===== src/rtl/load_store_unit_pkg.sv =====
// ============================================================================
// Module   : load_store_unit_pkg
// Brief    : Shared access-size codes and FSM state codes for the load/store unit.
// Revision : 1.0
// ============================================================================
`default_nettype none

package load_store_unit_pkg;

    // funct3 access-size codes (store variants share the signed codes)
    localparam logic [2:0] LSU_LB   = 3'd0;
    localparam logic [2:0] LSU_LH   = 3'd1;
    localparam logic [2:0] LSU_LW   = 3'd2;
    localparam logic [2:0] LSU_LBU  = 3'd4;
    localparam logic [2:0] LSU_LHU  = 3'd5;

    localparam logic [1:0] LSU_IDLE = 2'd0;
    localparam logic [1:0] LSU_REQ  = 2'd1;
    localparam logic [1:0] LSU_WAIT = 2'd2;
    localparam logic [1:0] LSU_RESP = 2'd3;

endpackage

`default_nettype wire


===== src/rtl/lsu_align.sv =====
// ============================================================================
// Module   : lsu_align
// Brief    : Combinational width rules: byte enables, store replication,
//            load extraction/extension and fault decode.
// Revision : 1.0
// ============================================================================
`default_nettype none

module lsu_align
    import load_store_unit_pkg::*;
(
    input  logic [2:0]  i_funct3,
    input  logic [1:0]  i_offset,
    input  logic [31:0] i_wdata,
    input  logic [31:0] i_rdata,
    output logic [3:0]  o_be,
    output logic [31:0] o_wdata,
    output logic [31:0] o_rdata,
    output logic        o_misaligned,
    output logic        o_illegal
);

    logic [7:0]  w_byte;
    logic [15:0] w_half;

    assign w_byte = i_rdata[{i_offset, 3'b000} +: 8];
    assign w_half = i_offset[1] ? i_rdata[31:16] : i_rdata[15:0];

    always_comb begin
        o_be         = 4'b0000;
        o_wdata      = i_wdata;
        o_rdata      = 32'd0;
        o_misaligned = 1'b0;
        o_illegal    = 1'b0;
        case (i_funct3)
            LSU_LB, LSU_LBU: begin
                o_be    = 4'b0001 << i_offset;
                o_wdata = {4{i_wdata[7:0]}};
                o_rdata = {{24{w_byte[7] & (i_funct3 == LSU_LB)}}, w_byte};
            end
            LSU_LH, LSU_LHU: begin
                o_be         = 4'b0011 << i_offset;
                o_misaligned = i_offset[0];
                o_wdata      = {2{i_wdata[15:0]}};
                o_rdata      = {{16{w_half[15] & (i_funct3 == LSU_LH)}}, w_half};
            end
            LSU_LW: begin
                o_be         = 4'b1111;
                o_misaligned = |i_offset;
                o_rdata      = i_rdata;
            end
            default: begin
                o_illegal = 1'b1;
            end
        endcase
    end

endmodule

`default_nettype wire


===== src/rtl/load_store_unit.sv =====
// ============================================================================
// Module   : load_store_unit
// Brief    : Single-outstanding memory-access stage with req/gnt/rvalid port.
// Revision : 1.0
// ============================================================================
`default_nettype none

module load_store_unit
    import load_store_unit_pkg::*;
#(
    parameter int N = 32
) (
    input  logic         clk,
    input  logic         rst,
    input  logic         req_valid,
    output logic         req_ready,
    input  logic         req_we,
    input  logic [2:0]   req_funct3,
    input  logic [N-1:0] req_addr,
    input  logic [N-1:0] req_wdata,
    output logic         mem_req,
    input  logic         mem_gnt,
    output logic         mem_we,
    output logic [3:0]   mem_be,
    output logic [N-1:0] mem_addr,
    output logic [N-1:0] mem_wdata,
    input  logic         mem_rvalid,
    input  logic [N-1:0] mem_rdata,
    output logic         rsp_valid,
    output logic [N-1:0] rsp_rdata,
    output logic         rsp_misaligned,
    output logic         rsp_illegal
);

    logic [1:0]   r_state;
    logic [2:0]   r_funct3;
    logic [1:0]   r_offset;

    logic [2:0]   w_funct3;
    logic [1:0]   w_offset;
    logic [3:0]   w_be;
    logic [N-1:0] w_wdata;
    logic [N-1:0] w_rdata;
    logic         w_misaligned;
    logic         w_illegal;

    assign req_ready = (r_state == LSU_IDLE);

    // The aligner decodes the incoming request while idle and the latched access otherwise.
    assign w_funct3 = req_ready ? req_funct3    : r_funct3;
    assign w_offset = req_ready ? req_addr[1:0] : r_offset;

    lsu_align u_align (
        .i_funct3     (w_funct3),
        .i_offset     (w_offset),
        .i_wdata      (req_wdata),
        .i_rdata      (mem_rdata),
        .o_be         (w_be),
        .o_wdata      (w_wdata),
        .o_rdata      (w_rdata),
        .o_misaligned (w_misaligned),
        .o_illegal    (w_illegal)
    );

    always_ff @(posedge clk or negedge rst) begin
        if (!rst) begin
            r_state        <= LSU_IDLE;
            r_funct3       <= 3'd0;
            r_offset       <= 2'd0;
            mem_req        <= 1'b0;
            mem_we         <= 1'b0;
            mem_be         <= 4'b0000;
            mem_addr       <= '0;
            mem_wdata      <= '0;
            rsp_valid      <= 1'b0;
            rsp_rdata      <= '0;
            rsp_misaligned <= 1'b0;
            rsp_illegal    <= 1'b0;
        end else begin
            case (r_state)
                LSU_IDLE: begin
                    if (req_valid) begin
                        r_funct3       <= req_funct3;
                        r_offset       <= req_addr[1:0];
                        mem_we         <= req_we;
                        mem_be         <= w_be;
                        mem_addr       <= {req_addr[N-1:2], 2'b00};
                        mem_wdata      <= w_wdata;
                        rsp_rdata      <= '0;
                        rsp_illegal    <= w_illegal;
                        rsp_misaligned <= w_misaligned & ~w_illegal;
                        // Faulting accesses never touch memory.
                        if (w_illegal || w_misaligned) begin
                            rsp_valid <= 1'b1;
                            r_state   <= LSU_RESP;
                        end else begin
                            mem_req   <= 1'b1;
                            r_state   <= LSU_REQ;
                        end
                    end
                end
                LSU_REQ: begin
                    if (mem_gnt) begin
                        mem_req <= 1'b0;
                        if (mem_we) begin
                            rsp_valid <= 1'b1;
                            r_state   <= LSU_RESP;
                        end else begin
                            r_state   <= LSU_WAIT;
                        end
                    end
                end
                LSU_WAIT: begin
                    if (mem_rvalid) begin
                        rsp_rdata <= w_rdata;
                        rsp_valid <= 1'b1;
                        r_state   <= LSU_RESP;
                    end
                end
                LSU_RESP: begin
                    rsp_valid <= 1'b0;
                    r_state   <= LSU_IDLE;
                end
                default: begin
                    r_state <= LSU_IDLE;
                end
            endcase
        end
    end

endmodule

`default_nettype wire


===== config.mk =====
export PLATFORM = ihp-sg13g2
export DESIGN_NAME = load_store_unit
export DESIGN_NICKNAME = d
export VERILOG_FILES = /design/src/rtl/load_store_unit_pkg.sv /design/src/rtl/lsu_align.sv /design/src/rtl/load_store_unit.sv
export SDC_FILE = /design/constraint.sdc
export NUM_CORES = 1
export LEC_CHECK = 0
export BUFFER_PORTS_ARGS = -buffer_cell sg13g2_buf_2
export CORE_MARGIN = 24
export CORE_UTILIZATION = 54
export CTS_CLUSTER_SIZE = 5
export DETAILED_ROUTE_END_ITERATION = 16
export GPL_TIMING_DRIVEN = 0
export PLACE_DENSITY = 0.94
export SLEW_MARGIN = 40
export SYNTH_ARGS = -nofsm -noshare
export SYNTH_HDL_FRONTEND = slang
export SYNTH_SLANG_ARGS = --single-unit

===== constraint.sdc =====
create_clock -name clk -period 3.68 [get_ports clk]
set_input_delay 0.552 -clock clk [delete_from_list [all_inputs] [get_ports clk]]
set_output_delay 0.552 -clock clk [all_outputs]
set_load 0.05 [all_outputs]

==> results_dict.tcl, run 1 <==
set metrics [dict create \
    overflow 0 \
    crit_path_start_kind "flop" \
    layout-drive-gt1-share_pct 35.6 \
    grt_start_max_net_pins 17 \
    cts.sinks 110 \
    grt_pass1_wl_mm 37.4 \
    areaGrowthSynthToFinish_pct 28.0 \
    fmax_mhz 482 \
    violations "fanout limit" \
    cap_violations 0 \
    clock_path_buffers 2 \
    cts_tree "built" \
    fin_crit_sh_pct 56.4 \
    core.rowCount 34 \
    routed_wl_mm 25.7 \
    synth_top_cell_by_area "dfrbpq_1" \
    powerDensity_mw_per_mm2 482 \
    coreArea_mm2 0.0168 \
    worst_pin_slew_ns 0.387 \
    avgSynthCellArea_um2 20.4 \
    status "complete, but fails checks" \
    synth.ff_latch_count 110 \
    path_clk_slew_ns 0.04 \
    drv_fanout 1 \
    cts_made_buffers 17 \
    total_power_w 0.00573 \
    via_count 4816 \
    first_pass_iters 5 \
    die_y_um 179 \
    wl_per_cell_um 35.4 \
    yosysTopAreaCellShare_pct 58.0 \
    postCtsSetupBuffers 0 \
    yosysSeqAreaShare_pct 58.0 \
    critical_path_required_ns 3.89 \
    drtAntennaViolNets 0 \
    nFillCells 759 \
    finalNetCount 830 \
    ys_warn_count 1 \
    n_tap_cell 0 \
    antenna_found_initial 0 \
    cts_hold_buf 0 \
    slew_headroom_pct 84.6 \
    vias_per_cell 6.64 \
    antennaDiodeCount 0 \
    cp_max_fo 8 \
    final_hold_viol_count 0 \
    dp_hpwl_mm 21.2 \
    synthDistinctLibCells 31 \
    fin_crit_ns 2.08 \
    max-vdd-ir-drop_mv 9.28 \
    grt_pass1_vias 4850 \
    die_w_um 179 \
    r2r_start "r_state[0]" \
    insertion_delay_ns 0.33 \
    min-delay-start "mem_wdata[26]" \
    synth_area_leaders "dfrbpq_1 58%, mux2_1 14%, a22oi_1 5.0%, nand2_1 4.6%, o21ai_1 3.5%" \
    ios 211 \
    syn_inst 455 \
    port-buffer-count 207 \
    setup_viol 0 \
    rsz0062_at_grt "false" \
    root_buffer "buf_4" \
    postLayoutCoreUtil_pct 70.7 \
    syn_area_mm2 0.00930 \
    setup-tns-final_ns 0 \
    finalWeightedCongestion 0.560 \
    crit_type "flop to flop" \
    p_leak_nw 401 \
    start_util_pct 55.2 \
    h-tree-depth 4 \
    cts_resized 0 \
    end_kind "flop" \
    grt_use_total_pct 10.6 \
    dieArea_mm2 0.0321 \
    drc 0 \
    drt_iter0_markers 384 \
    critical_path_arrival_ns 2.29 \
    finClkSkew_ns 0.00600 \
    min_path_type "flop to flop" \
    crit_start "r_state[0]" \
    slew_violations 0 \
]
-- critical path, cell delays in order, from the launching register on --
cell	delay, ns
dfrbpq_1	0.19
buf_8	0.07
buf_1	0.15
or2_1	0.11
buf_4	0.11
buf_8	0.08
buf_1	0.19
a21oi_1	0.28
nor3_2	0.27
buf_2	0.15
buf_1	0.16
a22oi_1	0.13
nand2_2	0.06
-- per-layer routing --
layer	GRT usage [%]	vias up	routed length (um)
Metal5	0	-	44
Metal4	0.812	7	1530
Metal1	-	2257	-
Metal2	28.4	2301	13800
Metal3	14.8	251	10300
-- kinds of logic (layout without fill, tap and decap cells) --
family,count (synthesis),after routing,share of synthesized area [%]
simple gates,105,105,9.35
buf+inv,49,318,4.90
other cells,1,2,0.0781
flops,110,110,58.0
compound gates,117,117,13.3
xor+xnor,1,1,0.156
mux,72,72,14.3
-- layout by cell type (no fill, tap or decap), types with 6 or more instances in the layout --
cell / count
buf_2: 221
dfrbpq_1: 110
mux2_1: 71
buf_1: 62
nand2_1: 59
a22oi_1: 43
o21ai_1: 36
a21oi_1: 19
buf_8: 18
a221oi_1: 15
and2_1: 14
inv_1: 12
nand2_2: 10
nor2_1: 6
nor3_1: 6
-- final cells by class --
cell class	instances	area [um2]	area share, %
flip-flops and latches	110	5390	45.3
clock buffers	17	392	3.29
clock inverters	2	10.9	0.0915
inverters	10	54.4	0.457
multi-input cells	295	3450	29.0
repair buffers	250	2190	18.4
tie cells	2	14.5	0.122
plain buffers	39	401	3.37
-- power breakdown --
| part | internal, W | switching (W) |
|---|---|---|
| combinational | 0.000903 | 0.00168 |
| clock | 0.000330 | 0.000277 |
| sequential | 0.00236 | 0.000184 |
| total | 0.00359 | 0.00214 |
-- sequential cells by signal, indices dropped and copies added, names as in the netlist, 2 cells and up --
name,flops
mem_addr,30
r_offset,2
rsp_rdata,32
r_state,2
mem_wdata,32
r_funct3,3
mem_be,4
-- through the flow --
stage / hold slack (ns) / area (um2) / setup slack, ns / std cells
6_report: 0.286 / 11900 / 1.60 / 725
4_1_cts: 0.285 / 11900 / 1.65 / 725
5_1_grt: 0.305 / 11900 / 1.46 / 725
2_1_floorplan: 0.283 / 9310 / 2.16 / 456
3_5_place_dp: 0.275 / 11500 / 1.67 / 706
3_3_place_gp: 0.272 / 11200 / 1.61 / 663
-- cells in the mapped netlist --
master and count:
nand2_1 59, a221oi_1 15, nor3_1 6, o21ai_1 36
nand2b_1 1, and2_2 1, buf_1 19, buf_8 2
a21oi_2 1, buf_16 1, or2_1 1, tielo 1
dfrbpq_1 110, inv_1 10, and2_1 14, nor2b_1 1
a22oi_1 43, mux2_1 71, nand3_1 2, mux4_1 1
nand3b_1 1, nor2_1 6, a21o_1 3, buf_4 3
nor3_2 1, buf_2 14, nor2_2 1, nor4_1 1
xor2_1 1, a21oi_1 19, nand2_2 10
-- worst paths after layout --
kind | to | slack [ns] | cells past startpoint
max in group asynchronous | rsp_rdata[2] | 2.52 | 4
max reg2reg | rsp_rdata[30] | 1.60 | 12
max | rsp_rdata[30] | 1.60 | 12
min | mem_wdata[26] | 0.29 | 2
min in group asynchronous | rsp_rdata[25] | 0.57 | 2
min reg2reg | mem_wdata[26] | 0.29 | 2
Note: power is estimated with default switching activity, not from simulation.
==> inputs of run 2 (changes only) <==
Settings changed: ABC_AREA set to 1, CORE_UTILIZATION 54 to 46, PLACE_DENSITY 0.94 to 0.85.
Clock period 3.68 ns to 1.9 ns, I/O delays scaled along.
==> run 2 against run 1 <==
Final cell count is 21% higher; critical path type unchanged; first-iteration DRC count is 11% lower; clock skew hardly changed; routed wire length is 4.2% higher; the flow still finishes with violations (fanout limit).
==> results_dict.tcl, run 2 <==
set metrics [dict create \
    dr_wl_metal4_mm 1.46 \
    max-vdd-ir-drop_mv 14.6 \
    slowest_delay_ns 0.18 \
    drv_fanout 1 \
    grt_start_max_net_pins 17 \
    antennaDiodeCount 0 \
    drt_iter0_markers 343 \
    die_y_um 194 \
    worst_pin_slew_ns 0.363 \
    n_tap_cell 0 \
    overflow 0 \
    fmax_mhz 572 \
    post-place-ws_ns -0.0366 \
    violations "fanout limit" \
    ios 211 \
    status "complete, but fails checks" \
    die_w_um 194 \
    start_util_pct 48.1 \
    fin_crit_ns 1.75 \
    syn_area_mm2 0.00978 \
    h-tree-depth 4 \
    min_path_type "input port to flop" \
    worst_slack_ns 0.150 \
    fin_crit_sh_pct 92.1 \
    postCtsSetupBuffers 0 \
    root_buffer "buf_8" \
    dp_hpwl_mm 22.2 \
    yosysTopAreaCellShare_pct 55.1 \
    finalNetCount 984 \
    finClkSkew_ns 0.00586 \
    yosysMostFrequentCell "nand2_1" \
    end_kind "flop" \
    cts.sinks 110 \
    vias_per_cell 5.93 \
    synthFlopType "dfrbpq_1" \
    setup_viol 0 \
    finalWeightedCongestion 0.555 \
    coreArea_mm2 0.0203 \
    crit_top_cell "nand2_1" \
    dpl_cell_area_mm2 0.0120 \
    route.metal3.wl_mm 11.9 \
    critPathSlowestCell "dfrbpq_1" \
    cts_made_buffers 17 \
    clock_path_buffers 2 \
    total_power_w 0.0121 \
    synth_area_leaders "dfrbpq_1 55%, nand2_1 11%, mux2_1 6.5%, a22oi_1 4.9%, inv_1 4.2%" \
    layout-drive-gt1-share_pct 30.6 \
    setup-tns-final_ns 0 \
    wl_per_cell_um 30.4 \
    finalInstanceArea_mm2 0.0128 \
    dieArea_mm2 0.0376 \
    grt_pass1_wl_mm 38.2 \
    drtAntennaViolNets 0 \
    grt_pass1_vias 5239 \
    routed_wl_mm 26.7 \
    insertion_delay_ns 0.29 \
    first_pass_iters 5 \
    cap_violations 0 \
    slew_headroom_pct 85.5 \
    rsz0062_at_grt "false" \
    wl_metal2_mm 13.4 \
    final_cell_mix "225 x buf_2, 153 x nand2_1, 110 x dfrbpq_1, 77 x inv_1, 56 x buf_1" \
    cts_resized 1 \
    critical_path_arrival_ns 1.93 \
    crit_type "flop to flop" \
    ys_warn_count 1 \
    syn_inst 603 \
    cts_tree "built" \
    slew_violations 0 \
    via_count 5215 \
    avgSynthCellArea_um2 16.2 \
    core.rowCount 37 \
    synth_top_cell_by_area "dfrbpq_1" \
    final_hold_viol_count 0 \
    areaGrowthSynthToFinish_pct 30.9 \
    synth.ff_latch_count 110 \
    path_clk_slew_ns 0.03 \
    yosys-top-cells-count "153 x nand2_1, 110 x dfrbpq_1, 76 x inv_1" \
    reg_top3 "mem_wdata: 32 flops, rsp_rdata: 32 flops, mem_addr: 30 flops" \
    grt_use_total_pct 9.29 \
    critical_path_required_ns 2.08 \
    powerDensity_mw_per_mm2 948 \
    crit_chain "buf_8 -> nor2_2 -> inv_2 -> nand2_1 -> nand2_2 -> inv_2 -> buf_4 -> buf_2 -> nor2_2 -> nand3_1 -> buf_2 -> buf_8 -> buf_1 -> nand3_1 -> nand2_1 -> nand2_1" \
    synthDistinctLibCells 24 \
    antenna_found_initial 0 \
    cts_hold_buf 0 \
    drc 0 \
    port-buffer-count 208 \
    yosysSeqAreaShare_pct 55.1 \
    cp_max_fo 8 \
    final_common_cell "buf_2" \
    p_leak_nw 567 \
    postLayoutCoreUtil_pct 62.9 \
    crit_path_start_kind "flop" \
]
==> run 2: cell types whose count changed in the layout (fill, tap and decap cells not counted), sizes merged, moves of 8 or more <==
| cell | change |
|---|---|
| and2 | -15 |
| a221oi | -15 |
| nor2 | +21 |
| mux2 | -36 |
| nand3 | +19 |
| inv | +70 |
| nand2b | +8 |
| a21oi | +21 |
| nand2 | +89 |
==> run 2: power breakdown <==
part / total, W / switching (W) / internal, W
logic: 0.00532 / 0.00362 / 0.00170
registers: 0.00489 / 0.000318 / 0.00458
clock network: 0.00192 / 0.000655 / 0.00126
total: 0.0121 / 0.00459 / 0.00754
==> run 2: kinds of logic after synthesis <==
logic type	Yosys count	share of synthesized area [%]
buffers and inverters	116	8.78
and+or+nand+nor	223	17.7
muxes	35	6.50
other	1	0.0743
AOI/OAI and AO/OA	118	11.9
DFF	110	55.1
==> run 2: cell type report <==
type,count,area [um2]
Timing Repair Buffer,256,2250
Fill cell,1036,7540
Multi-Input combinational cell,376,3520
Clock buffer,17,749
Buffer,36,408
Sequential cell,110,5390
Clock inverter,2,10.9
Tie cell,2,14.5
Inverter,80,452
==> run 2: critical path: cells and delay by family, from the launching register on <==
| family | cells | cell delay (ns) |
|---|---|---|
| buffers and inverters | 8 | 0.82 |
| DFF | 1 | 0.18 |
| and+or+nand+nor | 8 | 0.62 |
==> run 2: through the flow <==
step           hold WS [ns]  std cells
2_1_floorplan         0.280        604
3_3_place_gp          0.279        812
3_5_place_dp          0.281        860
4_1_cts               0.155        879
5_1_grt               0.150        879
6_report              0.177        879
==> run 2: layer usage <==
metal   GRT usage, %  share of wire (%)
Metal4        0.0360                5.5
Metal2          23.5                 50
Metal5             0                  0
Metal3          14.6                 44
==> run 2: worst paths after layout <==
check / to / slack [ns] / from / depth (start not counted)
setup / recovery: rsp_rdata[29] / 0.15 / r_state[1] / 16
hold / removal: r_offset[1] / 0.18 / req_addr[1] / 3
setup reg to reg: rsp_rdata[29] / 0.15 / r_state[1] / 16
hold reg to reg: rsp_valid / 0.29 / rsp_valid / 2
max in group asynchronous: rsp_rdata[5] / 0.86 / rst / 5
min in group asynchronous: mem_addr[20] / 0.32 / rst / 2
==> inputs of run 3 (changes only) <==
Settings changed: MAX_ROUTING_LAYER set to Metal4.
==> run 3 against run 2 <==
The run still ends with fanout limit unresolved; critical endpoint unchanged; non-clock buffer count unchanged; design area is the same; largest power group unchanged; worst setup slack worse by 0.024 ns; fmax is 1.4% lower; largest cell class unchanged.
==> results_dict.tcl, run 3 (synthesis gave the netlist of run 2 again) <==
set metrics [dict create \
    p_sw_share_pct 37.9 \
    drc 0 \
    r2r_start "r_state[1]" \
    root_buffer "buf_8" \
    vias_per_cell 5.91 \
    crit_type "flop to flop" \
    final_common_cell "buf_2" \
    ios 211 \
    max-vdd-ir-drop_mv 14.6 \
    dp_hpwl_mm 22.2 \
    insertion_delay_ns 0.30 \
    crit_start "r_state[1]" \
    end_kind "flop" \
    crit_buf_inv 8 \
    antenna_found_initial 0 \
    status "complete, but fails checks" \
    crit_family "buffers and inverters" \
    p_leak_nw 567 \
    finClkSkew_ns 0.00721 \
    port-buffer-count 208 \
    r2r-end "rsp_rdata[29]" \
    wl_per_cell_um 30.4 \
    p_switching_w 0.00459 \
    min_path_cells 3 \
    rsz0062_at_grt "false" \
    antennaDiodeCount 0 \
    setup_viol 0 \
    crit_path_start_kind "flop" \
    fin_cells 879 \
    power.share.clock_pct 15.8 \
    routed_wl_mm 26.7 \
    slew_violations 0 \
    drt_iter0_markers 362 \
    violations "fanout limit" \
    crit_chain "buf_8 -> nor2_2 -> inv_2 -> nand2_1 -> nand2_2 -> inv_2 -> buf_4 -> buf_2 -> nor2_2 -> nand3_1 -> buf_2 -> buf_8 -> buf_1 -> nand3_1 -> nand2_1 -> nand2_1" \
    cp_max_fo 8 \
    start_util_pct 48.1 \
    cts_hold_buf 0 \
    critical_path_arrival_ns 1.95 \
    numPlacedInstances 860 \
    via_count 5198 \
    worst_pin_slew_ns 0.367 \
    dieArea_mm2 0.0376 \
    die_y_um 194 \
    path_clk_slew_ns 0.03 \
    hold_end "r_offset[1]" \
    r2r_slack_ns 0.13 \
    die_w_um 194 \
    grt_use_total_pct 12.9 \
    finalWeightedCongestion 0.692 \
    cap_violations 0 \
    powerDensity_mw_per_mm2 948 \
    cts.sinks 110 \
    clock_path_buffers 2 \
    final_hold_viol_count 0 \
    drtAntennaViolNets 0 \
    nFillCells 1037 \
    fmax_mhz 564 \
    r2r_cells 16 \
    cts_made_buffers 17 \
    reg_top3 "mem_wdata: 32 flops, rsp_rdata: 32 flops, mem_addr: 30 flops" \
    internal_power_w 0.00754 \
    grt_pass1_vias 5298 \
    first_pass_iters 4 \
    coreArea_mm2 0.0203 \
    fin_crit_ns 1.77 \
    seqPwrFrac_pct 40.3 \
    slowest_delay_ns 0.18 \
    drv_fanout 1 \
    n_tap_cell 0 \
    final_cell_mix "226 x buf_2, 153 x nand2_1, 110 x dfrbpq_1, 78 x inv_1, 55 x buf_1" \
    critPathSlowestCell "dfrbpq_1" \
    areaGrowthSynthToFinish_pct 30.9 \
    min_path_type "input port to flop" \
    min-delay-start "req_addr[1]" \
    grt_start_max_net_pins 17 \
    core.rowCount 37 \
    comb_power_share_pct 43.9 \
    total_power_w 0.0121 \
    h-tree-depth 4 \
    critical_path_required_ns 2.08 \
    overflow 0 \
    crit_top_cell "nand2_1" \
    fin_crit_sh_pct 93.4 \
    layout-drive-gt1-share_pct 30.6 \
    slew_headroom_pct 85.4 \
    cts_tree "built" \
    grt_pass1_wl_mm 38.3 \
    holdWs_ns 0.176 \
    finalNetCount 984 \
]
-- run 3: power groups by stage --
stage / registers (W) / logic [W] / clock network (W)
floorplan: 0.00645 / 0.00203 / 0
detailed placement: 0.00492 / 0.00529 / 0
CTS: 0.00490 / 0.00532 / 0.00195
global placement: 0.00488 / 0.00508 / 0
finish: 0.00489 / 0.00532 / 0.00192
global route: 0.00497 / 0.00572 / 0.00202
-- run 3: what timing repair did --
item                                    4_1_cts  5_1_grt
resized for setup                             1        8
endpoints found under the hold margin         0        0
setup buffers                                 0        0
endpoints found under the setup margin        8       54
-- run 3: metal layers --
metal   GRT usage (%)  routed length [um]
Metal2           23.3               13300
Metal3           14.6               11900
Metal4          0.264                1500
Metal5              -                   0
-- run 3: final cells by class --
cell class | instances | area (um2) | area share [%]
flip-flops and latches | 110 | 5390 | 42.1
repair buffers | 256 | 2260 | 17.6
tie cells | 2 | 14.5 | 0.113
clock buffers | 17 | 749 | 5.85
plain buffers | 36 | 408 | 3.19
inverters | 80 | 450 | 3.52
clock inverters | 2 | 10.9 | 0.0851
multi-input cells | 376 | 3520 | 27.5
-- run 3: metrics by stage --
step                      cell area [um2]  setup WS, ns  utilization, %  setup TNS [ns]
after floorplan                      9780         0.626               -               0
after global placement              11700        0.0322            57.4               0
after detailed placement            12000       -0.0366            59.1          -0.195
after CTS                           12800        0.0126            62.8               0
after global routing                12800       0.00636            62.9               0
final                               12800         0.126            62.9               0
-- run 3: worst max path at each step --
| stage | slack [ns] | cells past startpoint | end |
|---|---|---|---|
| finish | 0.13 | 16 | rsp_rdata[29] |
| global route | 0.006 | 16 | rsp_rdata[2] |
| CTS | 0.01 | 16 | rsp_rdata[17] |
| detailed placement | -0.04 | 16 | rsp_rdata[31] |
| global placement | 0.03 | 1 | mem_addr[14] |
| floorplan | 0.63 | 13 | rsp_valid |
-- run 3: worst min-delay path: stages --
cell and delay (ns):
buf_2 0.07, nand2_1 0.04, o21ai_1 0.04
